$ cat src/rtl/lvds_7to1_rx_align_demap.sv
`timescale 1ns/1ps
// LVDS 7:1 receive back end: clock-lane word alignment, then VESA/JEIDA demap to RGB888 + HS/VS/DE.
// Latency: word captured at edge n reaches the outputs after edge n+3 (for rotation k, low k bits come from edge n+1).
// Backpressure: none, free-running video; outputs are forced to zero whenever alignment is not locked.
module lvds_7to1_rx_align_demap #(
    parameter int FORMAT     = 0,
    parameter int LOCK_CNT   = 8,
    parameter int UNLOCK_CNT = 4
) (
    input  logic        I_pix_clk,
    input  logic        I_rst,
    input  logic [6:0]  I_clk_word,
    input  logic [6:0]  I_data0,
    input  logic [6:0]  I_data1,
    input  logic [6:0]  I_data2,
    input  logic [6:0]  I_data3,
    output logic [7:0]  O_data_r,
    output logic [7:0]  O_data_g,
    output logic [7:0]  O_data_b,
    output logic        O_hs,
    output logic        O_vs,
    output logic        O_de,
    output logic        O_lock,
    output logic [2:0]  O_slip_pos,
    output logic [15:0] O_err_cnt
);

    localparam logic [6:0] CLK_PATTERN = 7'b1100011;
    localparam logic [3:0] LOCK_N      = 4'(LOCK_CNT);
    localparam logic [3:0] UNLOCK_N    = 4'(UNLOCK_CNT);

    typedef enum logic [1:0] {
        ST_FILL   = 2'd0,
        ST_HUNT   = 2'd1,
        ST_CHECK  = 2'd2,
        ST_LOCKED = 2'd3
    } state_t;

    // Lane 0 is the clock lane, lanes 1..4 are data0..data3.
    logic [4:0][6:0] cur_d, cur_q;
    logic [4:0][6:0] prev_d, prev_q;
    logic [4:0][6:0] aligned;
    logic [13:0]     win_sh;
    logic [6:0]      a0, a1, a2, a3;
    logic            unused_a3_lsb;

    state_t      state_d, state_q;
    logic        fill_d, fill_q;
    logic [2:0]  k_d, k_q;
    logic [2:0]  k_next;
    logic [3:0]  cnt_d, cnt_q;
    logic [3:0]  miss_d, miss_q;
    logic [15:0] err_d, err_q;
    logic        clk_match;

    logic [7:0]  dm_r, dm_g, dm_b;
    logic        dm_hs, dm_vs, dm_de;
    logic [26:0] pix_d, pix_q;
    logic [26:0] out_pix_d, out_pix_q;
    logic        lock_d, lock_q;

    // Shift the newest words into the two-deep window.
    always_comb begin
        cur_d  = {I_data3, I_data2, I_data1, I_data0, I_clk_word};
        prev_d = cur_q;
    end

    // Window registers: cur holds the newest word, prev the one before it.
    always_ff @(posedge I_pix_clk or posedge I_rst) begin
        if (I_rst) begin
            cur_q  <= '0;
            prev_q <= '0;
        end else begin
            cur_q  <= cur_d;
            prev_q <= prev_d;
        end
    end

    // Rotate each {prev,cur} window left by k and keep the top 7 bits; k = 0 yields prev.
    always_comb begin
        aligned = '0;
        win_sh  = '0;
        for (int l = 0; l < 5; l++) begin
            win_sh     = {prev_q[l], cur_q[l]} << k_q;
            aligned[l] = win_sh[13:7];
        end
    end

    assign a0            = aligned[1];
    assign a1            = aligned[2];
    assign a2            = aligned[3];
    assign a3            = aligned[4];
    assign unused_a3_lsb = a3[0];

    assign clk_match = (aligned[0] == CLK_PATTERN);
    assign k_next    = (k_q == 3'd6) ? 3'd0 : k_q + 3'd1;

    // Alignment FSM next state: hunt one rotation per cycle, confirm LOCK_CNT matches, tolerate sparse misses.
    always_comb begin
        state_d = state_q;
        fill_d  = fill_q;
        k_d     = k_q;
        cnt_d   = cnt_q;
        miss_d  = miss_q;
        err_d   = err_q;
        case (state_q)
            ST_FILL: begin
                // The window is not fully populated until two words have been captured.
                fill_d = 1'b1;
                if (fill_q) begin
                    state_d = ST_HUNT;
                end
            end
            ST_HUNT: begin
                if (clk_match) begin
                    state_d = ST_CHECK;
                    cnt_d   = 4'd1;
                end else begin
                    k_d = k_next;
                end
            end
            ST_CHECK: begin
                if (clk_match) begin
                    cnt_d = cnt_q + 4'd1;
                    if (cnt_q + 4'd1 == LOCK_N) begin
                        state_d = ST_LOCKED;
                    end
                end else begin
                    state_d = ST_HUNT;
                    k_d     = k_next;
                    cnt_d   = 4'd0;
                end
            end
            ST_LOCKED: begin
                if (clk_match) begin
                    miss_d = 4'd0;
                end else begin
                    miss_d = miss_q + 4'd1;
                    if (err_q != 16'hFFFF) begin
                        err_d = err_q + 16'd1;
                    end
                    // Drop lock but keep k: a clean stream relocks at the same rotation.
                    if (miss_q + 4'd1 == UNLOCK_N) begin
                        state_d = ST_HUNT;
                        cnt_d   = 4'd0;
                        miss_d  = 4'd0;
                    end
                end
            end
            default: begin
                state_d = ST_FILL;
            end
        endcase
    end

    // Alignment FSM and its counters.
    always_ff @(posedge I_pix_clk or posedge I_rst) begin
        if (I_rst) begin
            state_q <= ST_FILL;
            fill_q  <= 1'b0;
            k_q     <= 3'd0;
            cnt_q   <= 4'd0;
            miss_q  <= 4'd0;
            err_q   <= 16'd0;
        end else begin
            state_q <= state_d;
            fill_q  <= fill_d;
            k_q     <= k_d;
            cnt_q   <= cnt_d;
            miss_q  <= miss_d;
            err_q   <= err_d;
        end
    end

    // Invert the transmitter's lane mapping (bit 6 of each lane is the first serial bit).
    always_comb begin
        dm_r  = '0;
        dm_g  = '0;
        dm_b  = '0;
        dm_hs = a2[2];
        dm_vs = a2[1];
        dm_de = a2[0];
        if (FORMAT == 0) begin
            dm_r = {a3[5], a3[6], a0[1], a0[2], a0[3], a0[4], a0[5], a0[6]};
            dm_g = {a3[3], a3[4], a1[2], a1[3], a1[4], a1[5], a1[6], a0[0]};
            dm_b = {a3[1], a3[2], a2[3], a2[4], a2[5], a2[6], a1[0], a1[1]};
        end else begin
            dm_r = {a0[1], a0[2], a0[3], a0[4], a0[5], a0[6], a3[5], a3[6]};
            dm_g = {a1[2], a1[3], a1[4], a1[5], a1[6], a0[0], a3[3], a3[4]};
            dm_b = {a2[3], a2[4], a2[5], a2[6], a1[0], a1[1], a3[1], a3[2]};
        end
        pix_d = {dm_r, dm_g, dm_b, dm_hs, dm_vs, dm_de};
    end

    // Output stage loads the demapped pixel only while locked, so data and O_lock stay cycle-aligned.
    always_comb begin
        lock_d    = (state_q == ST_LOCKED);
        out_pix_d = lock_d ? pix_q : '0;
    end

    // Demap pipeline register and gated output registers.
    always_ff @(posedge I_pix_clk or posedge I_rst) begin
        if (I_rst) begin
            pix_q     <= '0;
            out_pix_q <= '0;
            lock_q    <= 1'b0;
        end else begin
            pix_q     <= pix_d;
            out_pix_q <= out_pix_d;
            lock_q    <= lock_d;
        end
    end

    assign O_data_r   = out_pix_q[26:19];
    assign O_data_g   = out_pix_q[18:11];
    assign O_data_b   = out_pix_q[10:3];
    assign O_hs       = out_pix_q[2];
    assign O_vs       = out_pix_q[1];
    assign O_de       = out_pix_q[0];
    assign O_lock     = lock_q;
    assign O_slip_pos = k_q;
    assign O_err_cnt  = err_q;

endmodule

$ cat config.mk
export PLATFORM = asap7
export DESIGN_NAME = lvds_7to1_rx_align_demap
export DESIGN_NICKNAME = d
export VERILOG_FILES = /design/src/rtl/lvds_7to1_rx_align_demap.sv
export SDC_FILE = /design/constraint.sdc
export NUM_CORES = 1
export LEC_CHECK = 0
export ABC_AREA = 1
export BUFFER_PORTS_ARGS = -buffer_cell BUFx2_ASAP7_75t_R
export CORE_MARGIN = 1
export CORE_UTILIZATION = 35
export CORNER = BC
export CTS_CLUSTER_DIAMETER = 15
export DETAILED_ROUTE_END_ITERATION = 10
export GPL_TIMING_DRIVEN = 0
export PLACE_DENSITY = 0.54
export SYNTH_ARGS = -nofsm -noshare
export SYNTH_HDL_FRONTEND = slang
export SYNTH_SLANG_ARGS = --single-unit
$ cat constraint.sdc
# times in ps, capacitances in fF
create_clock -name I_pix_clk -period 640 [get_ports I_pix_clk]
set_input_delay 32 -clock I_pix_clk [delete_from_list [all_inputs] [get_ports I_pix_clk]]
set_output_delay 32 -clock I_pix_clk [all_outputs]
set_load 0.5 [all_outputs]
# Word level (Yosys, flattened, before mapping)
# Index checks and enable logic that the tools add are counted.
[op_classes] reduce_logical=7 shift=5 mux=16 bitwise=1 n_eq_ne=13 n_addsub=4
[op_table] op="<< shifter 14 x 3 -> 14 bit" n=5
[op_table] op="2-to-1 mux 27 bit" n=1
[op_table] op="2-to-1 mux 4 bit" n=6
[op_table] op="adder 16 x 1 -> 16 bit, second input constant" n=1
[op_table] op="!= test 16 bit, second input constant" n=1
[op_table] op="2-to-1 mux 2 bit" n=6
[op_table] op="case mux 4 bit (3 select lines)" n=1
[op_table] op="adder 4 x 1 -> 4 bit, second input constant" n=2
[op_table] op="case mux 2 bit (4 select lines)" n=1
[op_table] op="== test 7 bit, second input constant" n=1
[op_table] op="!= test 2 bit, second input constant" n=3
[op_table] op="AND reduction 5 bit" n=1
[op_table] op="== test 2 bit, second input constant" n=2
[op_table] op="== test 4 x 3 -> 1 bit, second input constant" n=1
[op_table] op="== test 4 bit, second input constant" n=1
[op_table] op="AND reduction 4 bit" n=1
[op_table] op="adder 3 x 1 -> 3 bit, second input constant" n=1
[op_table] op="== test 3 bit, second input constant" n=1
[op_table] op="2-to-1 mux 3 bit" n=1
[op_table] op="!= test 3 bit, second input constant" n=1
[op_table] op="AND reduction 3 bit" n=1
[op_table] op="nonzero test 3 bit" n=1
[op_table] op="== test 2 x 1 -> 1 bit, second input constant" n=1
[op_table] op="logical NOT 2 bit" n=1
[op_table] op="4 further kinds" n=4
[word_totals] in_bits=37 regBits=155 elab_cells=65 out_inout_bits=47

# Depth between registers and ports, before layout
# Gate-level depths: netlist (run 1).
[depth] word_depth=5 ltp_mapped=14 mapped_depth_nobuf=12

# Worst setup path after synthesis (run 1)
# Ideal clock, no wire load.
[synth_timing] path_kind="register -> register" startpoint="register k_q[0], in the netlist O_slip_pos[0]" endpoint="register err_q[5], in the netlist O_err_cnt[5]" path_buffers=3 slack_ps=387.6 path_stages_with_launch=15 required_ps=624.5 setup_time_ps=15.5 t_arrival_ps=236.9 synth_period_minus_slack_ps=252.4 cell_sequence="DFFASRHQNx1 -> BUFx12f -> INVx8 -> BUFx12f -> NAND2x2 -> AOI21x1 -> NOR3x1 -> NAND2x1 -> NOR2x1 -> NOR2x2 -> NAND2x2 -> NOR2x2 -> BUFx12f -> NAND2x2 -> OAI21x1"
[synth_between] elab_chain_len=4
[synth_lines] item="from (decl)" line_no="49" source="logic [2:0] k_d, k_q;"
[synth_lines] item="from (signal assigned)" line_no="168" source="k_q <= k_d;"
[synth_lines] item="<< shifter 14 x 3 -> 14 bit" line_no="84" source="win_sh = {prev_q[l], cur_q[l]} << k_q;"
[synth_lines] item="== test 7 bit" line_no="95" source="assign clk_match = (aligned[0] == CLK_PATTERN);"
[synth_lines] item="inverter 1 bit (no line)"
[synth_lines] item="AND reduction 3 bit (no line)"
[synth_lines] item="to (signal assigned)" line_no="171" source="err_q <= err_d;"
[synth_lines] item="to (decl)" line_no="53" source="logic [15:0] err_d, err_q;"
# No other way between the ends.
# A chain may end at the register's enable or synchronous reset.

# Final worst setup path (run 1)
[layout_timing] startpoint="register k_q[0], in the netlist O_slip_pos[0]" endpoint="register err_q[3], in the netlist O_err_cnt[3]"
# The elaborated chain is that of the path after synthesis.

==> impl_results.md, run 1 <==
- Setup TNS: 0 ps
- Worst vdd ir: 0.00257 V
- Vias in the first global route: 6789
- CP max stage cell: DFFASRHQNx1
- Top Ports: 84
- Critical-path maximum fanout: 10
- Die H: 19.7 um
- Dominant synthesized flop cell: DFFASRHQNx1
- Hold Fails Final Rpt: 0
- Slew HR: 71.0%
- WS Path Type: reg -> reg
- Post-synth ARST share: 100%
- CTS clk-pin slew, worst paths: 14 ps
- First-pass GRT wire length: 3.41 mm
- Fin crit share: 44.3%
- Pre-CTS WS: 364 ps
- CTS Root Cell: BUFx4
- Switching Fraction: 39.9%
- Vias: 7132
- Initial Util: 35.3%
- Global Route Usage Sum: 6.93%
- Slew Viols, Final: 0
- Multi-input gate area: 41.9 um2
- Cell Area, Placed: 127 um2
- Final WL: 2.09 mm
- Num CTS Buffers: 17
- Layout cell share with drive strength beyond 1: 33.5%
- Clock sink total: 155
- Slowest stage delay, CP: 48 ps
- Tightest Pin Transition: 92.8 ps
- Crit path capture type: flip-flop
- Grt ovf: 0
- Leak pwr: 0.0670 uW
- Diode count: 0
- Drt pass-1 iters: 4
- Top delay family on crit path: simple AND/OR/NAND/NOR gates
- R2R setup slack: 357 ps
- Ys Warns: 1
- Deepest level of the CTS H-tree: 4
- M4 wire length: 131 um
- Switching pwr: 582 uW
- Mapped Cells: 725
- Number of DRC markers in iteration 0: 156
- Pwr/cell area: 10200 nW/um2
- Register area: 58.8 um2
- Site row count: 65
- Fin crit period: 283 ps
- Comb pwr share: 46.4%
- Die Wd: 19.7 um
- Remaining DRCs: 0
- Crit path cell chain: BUFx12f, INVx8, BUFx12f, NAND2x2, AOI21x1, NOR3x1, NAND2x1, NOR2x1, NOR2x2, NAND2x2, NOR2x2, BUFx12f, NAND2x2, OAI21x1
- Placer Congestion: 0.541
- Clk pwr share: 24.1%
- Setup WS post-layout: 357 ps
- Post-synth cell types: 30
- CP Depth: 14
- Cell area after layout: 144 um2
- Syn Area/Cell: 0.150 um2
- Arrival time at the worst endpoint: 331 ps
- Setup violators final: 0
- Die area: 386 um2
- Worst r2r path cells: 14
- Clk_skew: 5.93 ps
- FMAX: 3.53 GHz
- Post-route ant nets: 0
- Core footprint: 309 um2
- Worst-skew pair later-pin latency: 65 ps
- HPWL Detailed: 1.55 mm
- Status: complete, no violations
- Drt wl/cell: 1.65 um
- Synthesized area: 109 um2
- Fill cells: 1605
- Unrepaired setup endpoints after global routing: false
- Port Buffers: 83
- M3 Routed Length: 1.00 mm
- Worst-case clock buffer depth: 2
- Flops & latches, synth: 155
- Int Pwr: 876 uW
- Wl on M2: 912 um
- Largest net degree at the start of global routing: 47
- Post-CTS Setup Repair Bufs: 0
- Crit start category: flip-flop
- Max-cap check violation count: 0
- Post-CTS resize count: 0
- Part of the power in registers: 29.5%
- Crit path required time: 687 ps
- TritonCTS clock tree: done
- Area Overhead vs Synth: 31.8%
- Buf+Inv Stages, Crit Path: 4
- Vias per cell: 5.62
- Sequential share of the synthesized area: 53.9%
- Hold WC Path Type: in -> async
- Nets@finish: 1163
- Tot Pwr: 1460 uW
[synthesized netlist by cell type (2+ instances only)]
cell | number | share of area [%]
AND2x2 | 49 | 3.9
BUFx2 | 21 | 1.4
NOR2x1 | 103 | 8.3
BUFx12f | 4 | 0.96
BUFx6f | 2 | 0.27
DFFASRHQNx1 | 155 | 54
OA211x2 | 6 | 0.64
INVx1 | 117 | 4.7
AOI21x1 | 18 | 1.9
AND3x1 | 3 | 0.24
NAND2x1 | 70 | 5.6
OR4x1 | 5 | 0.47
OA21x2 | 5 | 0.47
NOR2x2 | 3 | 0.40
AO22x1 | 7 | 0.84
AO21x1 | 76 | 6.1
NAND2x2 | 9 | 1.2
OAI21x1 | 36 | 3.9
XOR2x2 | 16 | 2.4
NOR3x1 | 2 | 0.29
AO221x1 | 9 | 1.2
[cell families after synthesis]
logic type,share of synthesized area [%]
flops,53.9
compound gates,15.3
xor+xnor,2.50
simple gates,20.6
other cells,0.0401
buf+inv,7.69
[stage by stage]
| stage | instances | hold WS, ps | util [%] |
|---|---|---|---|
| floorplan | 879 | 22.0 | - |
| global placement | 1092 | 31.0 | 40.7 |
| detailed placement | 1095 | 31.4 | 41.0 |
| CTS | 1269 | 6.58 | 46.5 |
| global route | 1269 | 1.91 | 46.5 |
| finish | 1269 | 7.57 | 46.5 |
[flip-flops by register name, indices dropped and copies added (netlist names)]
name and flops:
state_q 2, fill_q 1, O_slip_pos 3, O_err_cnt 16
cnt_q 4, miss_q 4, prev_q 35, pix_q 27
cur_q 35, O_lock 1, out_pix_q 27
[final timing paths]
kind | end | start
max | O_err_cnt[3]$_DFFE_PP0P_ | O_slip_pos[0]$_DFFE_PP0P_
min | O_err_cnt[6]$_DFFE_PP0P_ | I_rst
max reg2reg | O_err_cnt[3]$_DFFE_PP0P_ | O_slip_pos[0]$_DFFE_PP0P_
min reg2reg | prev_q[21]$_DFF_PP0_ | cur_q[21]$_DFF_PP0_
max in group asynchronous | prev_q[1]$_DFF_PP0_ | I_rst
min in group I_pix_clk | cur_q[15]$_DFF_PP0_ | I_data1[1]
[power by group through the flow]
| stage | Clock, uW | Sequential [uW] | Combinational, uW |
|---|---|---|---|
| 2_1_floorplan | 0 | 438 | 557 |
| 5_1_grt | 370 | 435 | 711 |
| 3_3_place_gp | 0 | 443 | 658 |
| 4_1_cts | 358 | 431 | 680 |
| 6_report | 352 | 431 | 676 |
| 3_5_place_dp | 0 | 438 | 661 |
[metal layers]
metal  global-route usage [%]  part of all wire [%]  vias to the layer above
M2                       16.6                    44                     3969
M5                       1.78                   2.0                        0
M1                          -                     -                     2892
M3                       13.5                    48                      227
M4                       2.12                   6.3                       44
M7                          0                     0                        -
M6                          0                     0                        0
[worst min-delay path, delay by kind of cell]
| kind | cells | cell delay (ps) |
|---|---|---|
| buffers and inverters | 4 | 61 |
[repair_timing]
| action | CTS | global route |
|---|---|---|
| endpoints found under the hold margin | 65 | 0 |
| setup endpoints to repair | 0 | 0 |
| hold buffers | 142 | 0 |
[cell usage in the layout, fill, tap and decap left out, types with 2 or more instances in the layout]
master,netlist,final
CKINVDCx5p33,0,5
AO221x1,9,9
AO21x1,76,76
INVx4,0,2
XOR2x2,16,16
BUFx2,21,246
AND2x2,49,49
BUFx12,0,2
AO22x1,7,7
NOR3x1,2,2
DFFASRHQNx1,155,155
NAND2x2,9,9
INVx1,117,116
CKINVDCx6p67,0,2
AOI21x1,18,18
NAND2x1,70,70
TIEHIx1,1,155
BUFx6f,2,2
BUFx10,0,16
OR4x1,5,5
OA21x2,5,5
NOR2x2,3,3
BUFx12f,4,4
INVx3,1,2
AND3x1,3,3
BUFx16f,0,3
OAI21x1,36,36
OA211x2,6,6
INVx5,0,4
NOR2x1,103,103
[final cells by class]
class | instances | share of cell area [%]
Multi-Input combinational cell | 421 | 29.1
Tie cell | 155 | 4.72
Inverter | 120 | 3.77
Sequential cell | 155 | 40.9
Clock inverter | 13 | 2.01
Timing Repair Buffer | 228 | 12.1
Clock buffer | 19 | 2.67
Buffer | 28 | 2.08
Tap cell | 130 | 2.64
Power figures use the tool's default switching activity.
==> run 2, diff against run 1 <==
ABC_AREA = 0   (was 1)
clock period = 270 ps   (was 640 ps; I/O delays follow)
==> impl_results.md, run 2 <==
- Drt wl/cell: 1.73 um
- Port Buffers: 83
- Sequential share of the synthesized area: 55.7%
- Final WL: 2.19 mm
- Top-count cell post-synth: DFFASRHQNx1
- Max-cap check violation count: 0
- Diode count: 0
- Die Wd: 19.4 um
- Post-synth top area cell: DFFASRHQNx1
- Nets@finish: 1167
- Layout cell share with drive strength beyond 1: 43.8%
- Post-synth cell types: 35
- Final hold slack: 5.45 ps
- Fin crit share: 93.2%
- Unrepaired setup endpoints after global routing: false
- Top Ports: 84
- Drt pass-1 iters: 3
- Leak pwr: 0.0670 uW
- Clk pwr share: 23.1%
- Largest registers: cur_q: 35 flops, prev_q: 35 flops
- Synth top area cells: DFFASRHQNx1 (56%), OA211x2 (7.0%), INVx1 (4.6%)
- Global Route Usage Sum: 7.43%
- Critical-path maximum fanout: 10
- Cells after DPL: 1057
- Die H: 19.4 um
- Fill cells: 1597
- Post-synthesis adder-cell area fraction: 0%
- Ys Warns: 1
- Post-synth ARST share: 100%
- Placer Congestion: 0.549
- Vias: 7554
- FMAX: 3.97 GHz
- Status: complete, no violations
- First-pass GRT wire length: 3.50 mm
- Vias in the first global route: 6952
- Initial Util: 35.9%
- Part of the power in registers: 30.0%
- Mapped Cells: 691
- Hold WC Path Type: in -> reg
- Number of DRC markers in iteration 0: 197
- Post-synthesis compound-gate area fraction: 18.2%
- Tightest Pin Transition: 104 ps
- Worst-skew pair later-pin latency: 65 ps
- Slew HR: 67.6%
- Setup TNS: 0 ps
- Area Overhead vs Synth: 34.9%
- Vias per cell: 5.95
- Yosys top cell area share: 55.7%
- Num CTS Buffers: 17
- WS Path Type: reg -> reg
- Synthesized area: 105 um2
- Switching pwr: 1310 uW
- Worst-case clock buffer depth: 2
- Core footprint: 294 um2
- Setup violators final: 0
- R2R setup slack: 18 ps
- Dominant synthesized flop cell: DFFASRHQNx1
- TritonCTS clock tree: done
- Pwr/cell area: 24600 nW/um2
- Fin crit period: 252 ps
- Xor/xnor cell area share of the yosys netlist: 2.43%
- Commonest cells post-synth: DFFASRHQNx1 (155), INVx1 (112), OA211x2 (63)
- Largest family of logic cells by synthesized area: compound AO/OA/AOI/OAI gates
- Die area: 375 um2
- Slew Viols, Final: 0
- Crit path required time: 318 ps
- Worst vdd ir: 0.00724 V
- Hold Fails Final Rpt: 0
- Switching Fraction: 37.3%
- Crit start category: flip-flop
- Grt ovf: 0
- Simple-gate portion of the synthesized area: 15.7%
- Flops & latches, synth: 155
- Commonest non-fill, non-tap cell in the layout: BUFx2
- Cell Count, Final, Fillers Out: 1269
- Syn Area/Cell: 0.153 um2
- Crit path capture type: flip-flop
- Clock sink total: 155
- Site row count: 63
- Int Pwr: 2200 uW
- Tot Pwr: 3500 uW
- CTS Root Cell: BUFx4
- Comb pwr share: 46.9%
- Post-route ant nets: 0
- HPWL Detailed: 1.54 mm
- Remaining DRCs: 0
- Arrival time at the worst endpoint: 300 ps
- Largest net degree at the start of global routing: 52
- Deepest level of the CTS H-tree: 4
- Most frequent cells in the layout: BUFx2 (296), DFFASRHQNx1 (155), TIEHIx1 (155)
- CTS clk-pin slew, worst paths: 15 ps
- Clk_skew: 6.12 ps
## run 2: timing repair
action / CTS / global route
gates resized for setup: 0 / 0
endpoints found under the hold margin: 68 / 1
setup buffers: 0 / 0
hold buffers: 179 / 1
## run 2: per-layer routing
metal	vias to the layer above	wire length [um]	GRT usage, %
M1	2966	-	-
M2	4212	928	18.0
M3	335	1040	14.3
M4	41	175	2.31
M5	0	44	1.87
M6	0	0	0
M7	-	0	0
## run 2: worst paths after layout
| kind | start | to | cells after the start |
|---|---|---|---|
| setup / recovery | O_slip_pos[0]$_DFFE_PP0P_ | O_err_cnt[13]$_DFFE_PP0P_ | 8 |
| hold / removal | I_data1[6] | cur_q[20]$_DFF_PP0_ | 6 |
| setup reg to reg | O_slip_pos[0]$_DFFE_PP0P_ | O_err_cnt[13]$_DFFE_PP0P_ | 8 |
| hold reg to reg | pix_q[7]$_DFF_PP0_ | out_pix_q[7]$_DFF_PP0_ | 1 |
| max in group asynchronous | I_rst | cur_q[6]$_DFF_PP0_ | 8 |
| min in group asynchronous | I_rst | out_pix_q[10]$_DFF_PP0_ | 7 |
## run 2: critical path, cell delays in order, from the launching register on
cell	delay, ps
DFFASRHQNx1	53
INVx2	18
OA211x2	32
OR4x1	27
NOR2x1	15
AOI221x1	34
BUFx6f	27
AND2x4	18
AOI22x1	9
## run 2: power groups by stage
stage | Combinational [uW] | Clock [uW] | Sequential [uW]
2_1_floorplan | 1320 | 0 | 1060
3_3_place_gp | 1590 | 0 | 1080
3_5_place_dp | 1590 | 0 | 1070
4_1_cts | 1650 | 820 | 1050
5_1_grt | 1720 | 851 | 1060
6_report | 1640 | 807 | 1050
## run 2: per-stage QoR
step                instance area [um2]  util (%)  setup slack, ps
floorplan                           112         -             39.1
global placement                    122      41.5             19.5
detailed placement                  123      41.8             22.1
CTS                                 142      48.4             17.7
global route                        142      48.4             9.41
finish                              142      48.4             18.3
## run 2: cell type report
class	count	area, um2	area share [%]
Sequential cell	155	58.8	41.3
Multi-Input combinational cell	380	38.4	27.0
Timing Repair Buffer	266	20.1	14.1
Tie cell	155	6.78	4.76
Inverter	115	5.10	3.59
Tap cell	126	3.67	2.58
Clock buffer	18	3.54	2.49
Buffer	40	3.22	2.26
Clock inverter	14	2.73	1.92
## run 2: logic make-up after synthesis
family | count (synthesis)
buffers and inverters | 155
other | 1
AND/OR/NAND/NOR | 184
flip-flops | 155
XOR/XNOR | 15
AO/OA/AOI/OAI | 181
==> run 3, diff against run 2 <==
--- a/config.mk
+++ b/config.mk
@@ -6,5 +6,5 @@
 export NUM_CORES = 1
 export LEC_CHECK = 0
-export ABC_AREA = 0
+export ABC_AREA = 1
 export BUFFER_PORTS_ARGS = -buffer_cell BUFx2_ASAP7_75t_R
 export CORE_MARGIN = 1
==> constraint.sdc (replaced) <==
# times in ps, capacitances in fF
create_clock -name I_pix_clk -period 270 [get_ports I_pix_clk]
set_input_delay 54 -clock I_pix_clk [delete_from_list [all_inputs] [get_ports I_pix_clk]]
set_output_delay 54 -clock I_pix_clk [all_outputs]
set_load 0.5 [all_outputs]
==> impl_results.md, run 3 (synthesis results as in run 1) <==
- Drt wl/cell: 1.68 um
- FMAX: 3.76 GHz
- Largest registers: cur_q: 35 flops, prev_q: 35 flops
- Deepest level of the CTS H-tree: 4
- Most frequent cells in the layout: BUFx2 (172), DFFASRHQNx1 (155), TIEHIx1 (155)
- TritonCTS clock tree: done
- Top Ports: 84
- Part of the power in registers: 29.7%
- Clk_skew: 6.60 ps
- Unrepaired setup endpoints after global routing: true
- Pre-CTS WS: -7.53 ps
- Clk pwr share: 22.9%
- Comb pwr share: 47.3%
- Vias: 6938
- Number of DRC markers in iteration 0: 122
- Switching pwr: 1380 uW
- Global Route Usage Sum: 6.75%
- Switching Fraction: 40.3%
- CTS Root Cell: BUFx4
- Fin crit share: 98.4%
- Clock sink total: 155
- Crit start category: flip-flop
- Site row count: 65
- Hold WC Path Type: in -> async
- Setup violators final: 0
- Int Pwr: 2050 uW
- Crit path capture type: output port
- Pwr/cell area: 24600 nW/um2
- Nets@finish: 1107
- Port Buffers: 83
- Die area: 386 um2
- Final WL: 2.04 mm
- Drt pass-1 iters: 4
- Max-cap check violation count: 0
- Global-route track usage on M4: 2.07%
- Crit path required time: 216 ps
- Slew HR: 54.6%
- Slowest stage delay, CP: 42 ps
- Fin crit period: 266 ps
- Vias in the first global route: 6541
- Tightest Pin Transition: 145 ps
- Cell Area, Placed: 126 um2
- M2 global-route usage: 16.3%
- Placer Congestion: 0.537
- Setup WS post-layout: 4.30 ps
- CTS clk-pin slew, worst paths: 17 ps
- Slew Viols, Final: 0
- Worst vdd ir: 0.00634 V
- Crit path cell chain: BUFx12, INVx8, BUFx12f, BUFx3, BUFx2
- Leak pwr: 0.0651 uW
- Grt ovf: 0
- Worst-case clock buffer depth: 2
- Die Wd: 19.7 um
- Buf+Inv Stages, Crit Path: 5
- HPWL Detailed: 1.55 mm
- CP max stage cell: DFFASRHQNx1
- WS Path Type: reg -> out
- Critical-path maximum fanout: 19
- Busiest layer in global routing: M2
- Worst-skew pair later-pin latency: 66 ps
- Remaining DRCs: 0
- Hold Fails Final Rpt: 0
- Status: complete, no violations
- First-pass GRT wire length: 3.32 mm
- Post-route ant nets: 0
- Initial Util: 35.3%
- Area Overhead vs Synth: 27.7%
- GRT M3 Usage: 12.9%
- Die H: 19.7 um
- Cell area after layout: 139 um2
- Vias per cell: 5.72
- Largest net degree at the start of global routing: 60
- Commonest non-fill, non-tap cell in the layout: BUFx2
- Top delay family on crit path: buffers and inverters
- Diode count: 0
- Num CTS Buffers: 17
- Core footprint: 309 um2
- Arrival time at the worst endpoint: 212 ps
- Layout cell share with drive strength beyond 1: 30.0%
[run 3: timing repair]
action | in CTS | in global routing
gates resized for setup | 1 | 2
hold buffers | 70 | 0
pin swaps | 2 | 4
cloned | 0 | 1
setup buffers | 3 | 14
hold endpoints to repair | 35 | 0
endpoints found under the setup margin | 16 | 15
[run 3: path summary, 6_finish.rpt]
path,startpoint,end,slack (ps),cells past startpoint
worst max-delay path,O_slip_pos[0]$_DFFE_PP0P_,O_slip_pos[0],4,5
worst min-delay path,I_rst,O_err_cnt[5]$_DFFE_PP0P_,8,2
worst max register to register,O_slip_pos[0]$_DFFE_PP0P_,O_err_cnt[0]$_DFFE_PP0P_,6,13
worst min register to register,pix_q[15]$_DFF_PP0_,out_pix_q[15]$_DFF_PP0_,30,1
max in group asynchronous,I_rst,prev_q[0]$_DFF_PP0_,134,4
min in group I_pix_clk,I_data1[2],cur_q[16]$_DFF_PP0_,9,3
[run 3: routing by layer]
| metal | up-vias | part of all wire [%] | wire, um |
|---|---|---|---|
| M5 | 0 | 2.3 | 47 |
| M2 | 3846 | 43 | 877 |
| M7 | - | 0 | 0 |
| M1 | 2780 | - | - |
| M4 | 49 | 6.5 | 132 |
| M3 | 263 | 48 | 980 |
| M6 | 0 | 0 | 0 |
[run 3: power groups by stage]
| stage | registers [uW] | logic, uW | clock network (uW) |
|---|---|---|---|
| after CTS | 1020 | 1600 | 802 |
| after floorplan | 1030 | 1320 | 0 |
| after global routing | 1030 | 1710 | 831 |
| final | 1020 | 1620 | 787 |
| after detailed placement | 1040 | 1570 | 0 |
| after global placement | 1040 | 1560 | 0 |
[run 3: stage by stage]
| step | power [uW] | setup TNS [ps] | hold WS (ps) | util [%] | std cells |
|---|---|---|---|---|---|
| final | 3430 | 0 | 7.89 | 45.1 | 1213 |
| after global routing | 3570 | -17.7 | 5.43 | 45.1 | 1213 |
| after CTS | 3420 | 0 | 8.06 | 44.7 | 1198 |
| after detailed placement | 2610 | -48.5 | 31.6 | 40.9 | 1094 |
| after global placement | 2600 | -42.7 | 31.0 | 40.7 | 1092 |
| after floorplan | 2350 | 0 | 30.8 | - | 879 |
[run 3: area by class of cell]
| class | instances | area [um2] |
|---|---|---|
| buffer | 27 | 2.90 |
| clock buffer | 17 | 3.37 |
| clock inverter | 15 | 3.00 |
| fill | 1629 | 170 |
| inverter | 120 | 5.42 |
| multi-input combinational | 421 | 41.9 |
| sequential | 155 | 58.8 |
| tap | 130 | 3.79 |
| tie | 155 | 6.78 |
| timing repair buffer | 173 | 13.4 |
